<file path="config.mk">
export PLATFORM = ihp-sg13g2
export DESIGN_NAME = btn_press_ctrl_flat
export DESIGN_NICKNAME = d
export VERILOG_FILES = /design/src/rtl/btn_press_ctrl_if.sv /design/src/rtl/btn_press_ctrl.sv /design/src/flat_wrapper.sv
export SDC_FILE = /design/constraint.sdc
export NUM_CORES = 1
export LEC_CHECK = 0
export BUFFER_PORTS_ARGS = -buffer_cell sg13g2_buf_2
export CORE_MARGIN = 17
export CORE_UTILIZATION = 59
export DETAILED_ROUTE_END_ITERATION = 8
export HOLD_SLACK_MARGIN = 0.15
export PLACE_DENSITY = 0.81
export SYNTH_ARGS = -nofsm -noshare
export SYNTH_HDL_FRONTEND = slang
export SYNTH_SLANG_ARGS = --single-unit
</file>
<file path="constraint.sdc">
create_clock -name cclk -period 1.5 [get_ports cclk]
set_input_delay 0.3 -clock cclk [delete_from_list [all_inputs] [get_ports cclk]]
set_output_delay 0.3 -clock cclk [all_outputs]
set_load 0.01 [all_outputs]
</file>
<file path="src/rtl/btn_press_ctrl_if.sv">
// Button controller handshake bundle: button level and enable in, press/step events out.
interface btn_press_ctrl_if;
    logic btn_in;
    logic en;
    logic press_pulse;
    logic release_pulse;
    logic step_pulse;
    logic long_hold;

    modport master (
        output btn_in,
        output en,
        input  press_pulse,
        input  release_pulse,
        input  step_pulse,
        input  long_hold
    );

    modport slave (
        input  btn_in,
        input  en,
        output press_pulse,
        output release_pulse,
        output step_pulse,
        output long_hold
    );
endinterface

</file>
<file path="src/rtl/btn_press_ctrl.sv">
// Turns a debounced button level into press/release pulses and auto-repeating step pulses.
//
// state   | meaning
// --------+---------------------------------------------------------
// IDLE    | waiting for an armed 0->1 edge on btn_in
// PRESSED | button held, counting towards the hold threshold
// REPEAT  | long hold, step pulse every REPEAT_CYCLES
module btn_press_ctrl #(
    parameter int CNT_W         = 26,
    parameter int HOLD_CYCLES   = 50_000_000,
    parameter int REPEAT_CYCLES = 10_000_000
) (
    input  logic          cclk,
    input  logic          clr,
    btn_press_ctrl_if.slave bus
);

    localparam logic [1:0] IDLE    = 2'd0;
    localparam logic [1:0] PRESSED = 2'd1;
    localparam logic [1:0] REPEAT  = 2'd2;

    localparam logic [CNT_W-1:0] HOLD_TC   = CNT_W'(HOLD_CYCLES - 1);
    localparam logic [CNT_W-1:0] REPEAT_TC = CNT_W'(REPEAT_CYCLES - 1);
    localparam logic [CNT_W-1:0] CNT_ONE   = CNT_W'(1);

    logic [1:0]       state;
    logic [CNT_W-1:0] cnt;
    logic             btn_q;
    logic             press_r;
    logic             release_r;
    logic             step_r;
    logic             long_r;

    // btn_q resets high so a button held through reset or disable is not taken as a press.
    always_ff @(posedge cclk or posedge clr) begin
        if (clr) begin
            state     <= IDLE;
            cnt       <= '0;
            btn_q     <= 1'b1;
            press_r   <= 1'b0;
            release_r <= 1'b0;
            step_r    <= 1'b0;
            long_r    <= 1'b0;
        end else begin
            btn_q     <= bus.btn_in;
            press_r   <= 1'b0;
            release_r <= 1'b0;
            step_r    <= 1'b0;
            if (!bus.en) begin
                state  <= IDLE;
                cnt    <= '0;
                long_r <= 1'b0;
            end else begin
                case (state)
                    IDLE: begin
                        if (bus.btn_in && !btn_q) begin
                            state   <= PRESSED;
                            cnt     <= '0;
                            press_r <= 1'b1;
                            step_r  <= 1'b1;
                        end
                    end
                    PRESSED: begin
                        if (!bus.btn_in) begin
                            state     <= IDLE;
                            release_r <= 1'b1;
                            cnt       <= '0;
                        end else if (cnt == HOLD_TC) begin
                            state  <= REPEAT;
                            step_r <= 1'b1;
                            long_r <= 1'b1;
                            cnt    <= '0;
                        end else begin
                            cnt <= cnt + CNT_ONE;
                        end
                    end
                    REPEAT: begin
                        // release wins over a coincident terminal count
                        if (!bus.btn_in) begin
                            state     <= IDLE;
                            release_r <= 1'b1;
                            long_r    <= 1'b0;
                            cnt       <= '0;
                        end else if (cnt == REPEAT_TC) begin
                            step_r <= 1'b1;
                            cnt    <= '0;
                        end else begin
                            cnt <= cnt + CNT_ONE;
                        end
                    end
                    default: begin
                        state  <= IDLE;
                        cnt    <= '0;
                        long_r <= 1'b0;
                    end
                endcase
            end
        end
    end

    assign bus.press_pulse   = press_r;
    assign bus.release_pulse = release_r;
    assign bus.step_pulse    = step_r;
    assign bus.long_hold     = long_r;

endmodule

</file>
<file path="src/flat_wrapper.sv">
// flat-port wrapper written by rule: the top's interface ports become plain ports
module btn_press_ctrl_flat 
#(
    parameter int CNT_W         = 26,
    parameter int HOLD_CYCLES   = 50_000_000,
    parameter int REPEAT_CYCLES = 10_000_000
)
  (cclk, clr, bus_btn_in, bus_en, bus_press_pulse, bus_release_pulse, bus_step_pulse, bus_long_hold);
  btn_press_ctrl_if bus_i ();
  input  logic cclk;
  input  logic clr;
  input wire logic [$bits(bus_i.btn_in)-1:0] bus_btn_in;
  input wire logic [$bits(bus_i.en)-1:0] bus_en;
  output wire logic [$bits(bus_i.press_pulse)-1:0] bus_press_pulse;
  output wire logic [$bits(bus_i.release_pulse)-1:0] bus_release_pulse;
  output wire logic [$bits(bus_i.step_pulse)-1:0] bus_step_pulse;
  output wire logic [$bits(bus_i.long_hold)-1:0] bus_long_hold;
  assign bus_i.btn_in = bus_btn_in;
  assign bus_i.en = bus_en;
  assign bus_press_pulse = bus_i.press_pulse;
  assign bus_release_pulse = bus_i.release_pulse;
  assign bus_step_pulse = bus_i.step_pulse;
  assign bus_long_hold = bus_i.long_hold;
  btn_press_ctrl #(.CNT_W(CNT_W), .HOLD_CYCLES(HOLD_CYCLES), .REPEAT_CYCLES(REPEAT_CYCLES)) u_core (.cclk(cclk), .clr(clr), .bus(bus_i));
endmodule
</file>
==> summary.txt <==
Arrival time worst endpoint: 1.49 ns
FF-to-FF setup slack: 0.11 ns
Number of max-cap violations: 0
Synth cell types: 26
I/O Pins: 8
Routed Antenna Nets: 0
DR pass1 iterations: 4
Core ar.: 4834 um^2
Hold Path End: u_core.btn_q
Initial Util: 0.6224
GPL Wtd Cong: 0.4506
First-pass GRT wire length: 7.430 mm
Die area: 11110 um^2
Post-Syn Instances: 168
Final hold violations: 0
Warnings, synthesis: 1
Clk Latency, worst-skew pair: 0.22 ns
Max Fclk: 719.8 MHz
Synth top cells by count: dfrbpq_1 (33), nor2_1 (21), xor2_1 (16)
Critical Path Start Type: flop
VDD IR max: 11.04 mV
Layout cell share with drive strength beyond 1: 0.1084
CTS Sinks: 33
Final TNS setup: 0 ns
Post-DP HPWL: 3.422 mm
Site Rows: 18
Clock Path Buffers: 2
P per Cell Area: 525.6 nW/um^2
DR WL/cell: 22.42 um
Seq/Total Area, Yosys: 0.5374
Placed Cells: 187
Run status: finished clean
WL final: 4.551 mm
Die width: 105.4 um
Area delta synth->final: 11.16%
Number of global-route vias before repair: 1245
Synth area leader: dfrbpq_1
R2R Path End: u_core.cnt[23]
Max Slew Vio Count: 0
Share of Yosys cell area claimed by the top area cell type: 0.5374
Hold Path Class: in2reg
Pleak: 109.7 nW
H-Tree Depth: 3
Reg2Reg Depth: 6
Ant diodes: 0
I/O Buffers: 7
TritonCTS clock tree: built
Chip Height: 105.4 um
Least-Margin Pin Slew: 0.2982 ns
Gr usage total: 0.06324
# nets final: 202
Post-synth top flop: dfrbpq_1
Final Cycle Share: 0.9262
Residual DRC count: 0
Post-CTS setup buffer count: 0
Non-Filler Instances: 203
Rel. slew slack: 0.8811
Syn Nets: 172
Clk root buf: buf_4
Maximum number of pins on one net before global-route repair: 9
Initial drt markers: 129
Tap Count: 0
Grt total ovfl: 0
Kind of critical path: reg2reg
Mean area per synthesized cell: 17.91 um^2
Tmin final: 1.389 ns
Vias: 1289
Max-fanout violation count: 0
Largest cells by area after synthesis: dfrbpq_1 (54%), xor2_1 (7.7%), nor2_1 (5.1%)
WP data required: 1.60 ns
Unrepaired setup endpoints after global routing: false
CP max FO: 6
RR Startpoint: u_core.cnt[13]
Inserted Clock Buffers: 9
Initial antenna violation count: 0
Synth Register Bits: 33
Startpoint of the worst hold path: bus_btn_in
# setup viols final: 0
Post-Syn Area: 3008 um^2
Worst hold stages: 2
Most frequent cell after synthesis: dfrbpq_1
Via-to-Cell Ratio: 6.350
Crit end category: flop
Clock edge transition at the registers on the reported setup and hold paths: 0.04 ns
CP Launch Point: u_core.cnt[13]
Clk_skew: 0.007030 ns
cell families (layout without fill, tap and decap cells):
group	after synthesis	after routing	share of synthesized area
compound gates	16	16	0.05367
xor+xnor	26	26	0.1255
buf+inv	7	42	0.01327
flops	33	33	0.5374
simple gates	86	86	0.2702
sequential cells by signal (all words and copies together) (netlist names):
register	cells
u_core.bus.press_pulse	1
u_core.bus.step_pulse	1
u_core.bus.release_pulse	1
u_core.state	2
u_core.bus.long_hold	1
u_core.cnt	26
u_core.btn_q	1
per-stage QoR:
step	hold slack (ns)	setup slack (ns)	utilization	area, um^2	power (mW)
global route	0.2378	0.003818	0.6918	3344	1.814
global placement	0.2981	0.1355	0.6569	3175	1.320
finish	0.2577	0.1108	0.6918	3344	1.757
floorplan	0.2793	0.2733	-	3008	1.288
detailed placement	0.3062	0.08556	0.6569	3175	1.326
CTS	0.2460	0.1022	0.6918	3344	1.765
what timing repair did:
action	CTS	global route
resized for setup	0	0
hold buffers	0	0
setup endpoints to repair	0	2
metal layers:
metal	global-route usage	wire length, um	up-vias
Metal5	0	0	-
Metal2	0.1728	2507	586
Metal3	0.08879	1913	38
Metal4	0.002205	130	0
Metal1	-	-	665
critical path, cell delays in order (launching register included):
cell      delay [ns]
dfrbpq_1        0.23
and4_1          0.22
nand3_1         0.17
nor4_2          0.27
nand4_1         0.19
xnor2_1         0.10
and2_1          0.10
layout by cell type, fill, tap and decap left out, drive strengths merged:
cell type	n
a21o	4
a22oi	1
dfrbpq	33
and3	5
nand2b	2
o21ai	2
or4	1
a21oi	9
inv	13
xor2	16
nand4	7
nand3b	1
and4	3
or2	2
nand3	13
nor4	3
xnor2	10
nand2	15
buf	29
nor3	3
nor2b	5
and2	5
nor2	21
how the worst max path moves through the flow:
stage	cells past startpoint	end	slack, ns
2_1_floorplan	6	u_core.cnt[23]	0.27
3_3_place_gp	7	u_core.cnt[23]	0.14
3_5_place_dp	7	u_core.cnt[23]	0.09
4_1_cts	6	u_core.cnt[23]	0.10
5_1_grt	6	u_core.cnt[23]	0.004
6_report	6	u_core.cnt[23]	0.11
power breakdown:
group          total (mW)  switching [mW]  internal, mW
registers            1.22          0.0105          1.21
logic              0.0918          0.0555        0.0363
clock network       0.444           0.211         0.233
total                1.76           0.277          1.48
cell type report:
class,count,area (um^2)
flip-flops and latches,33,1617
fillers,221,1490
multi-input cells,128,1352
repair buffers,20,174.2
clock buffers,9,130.6
clock inverters,7,38.10
inverters,6,32.66
(Power assumes the default switching activity.)
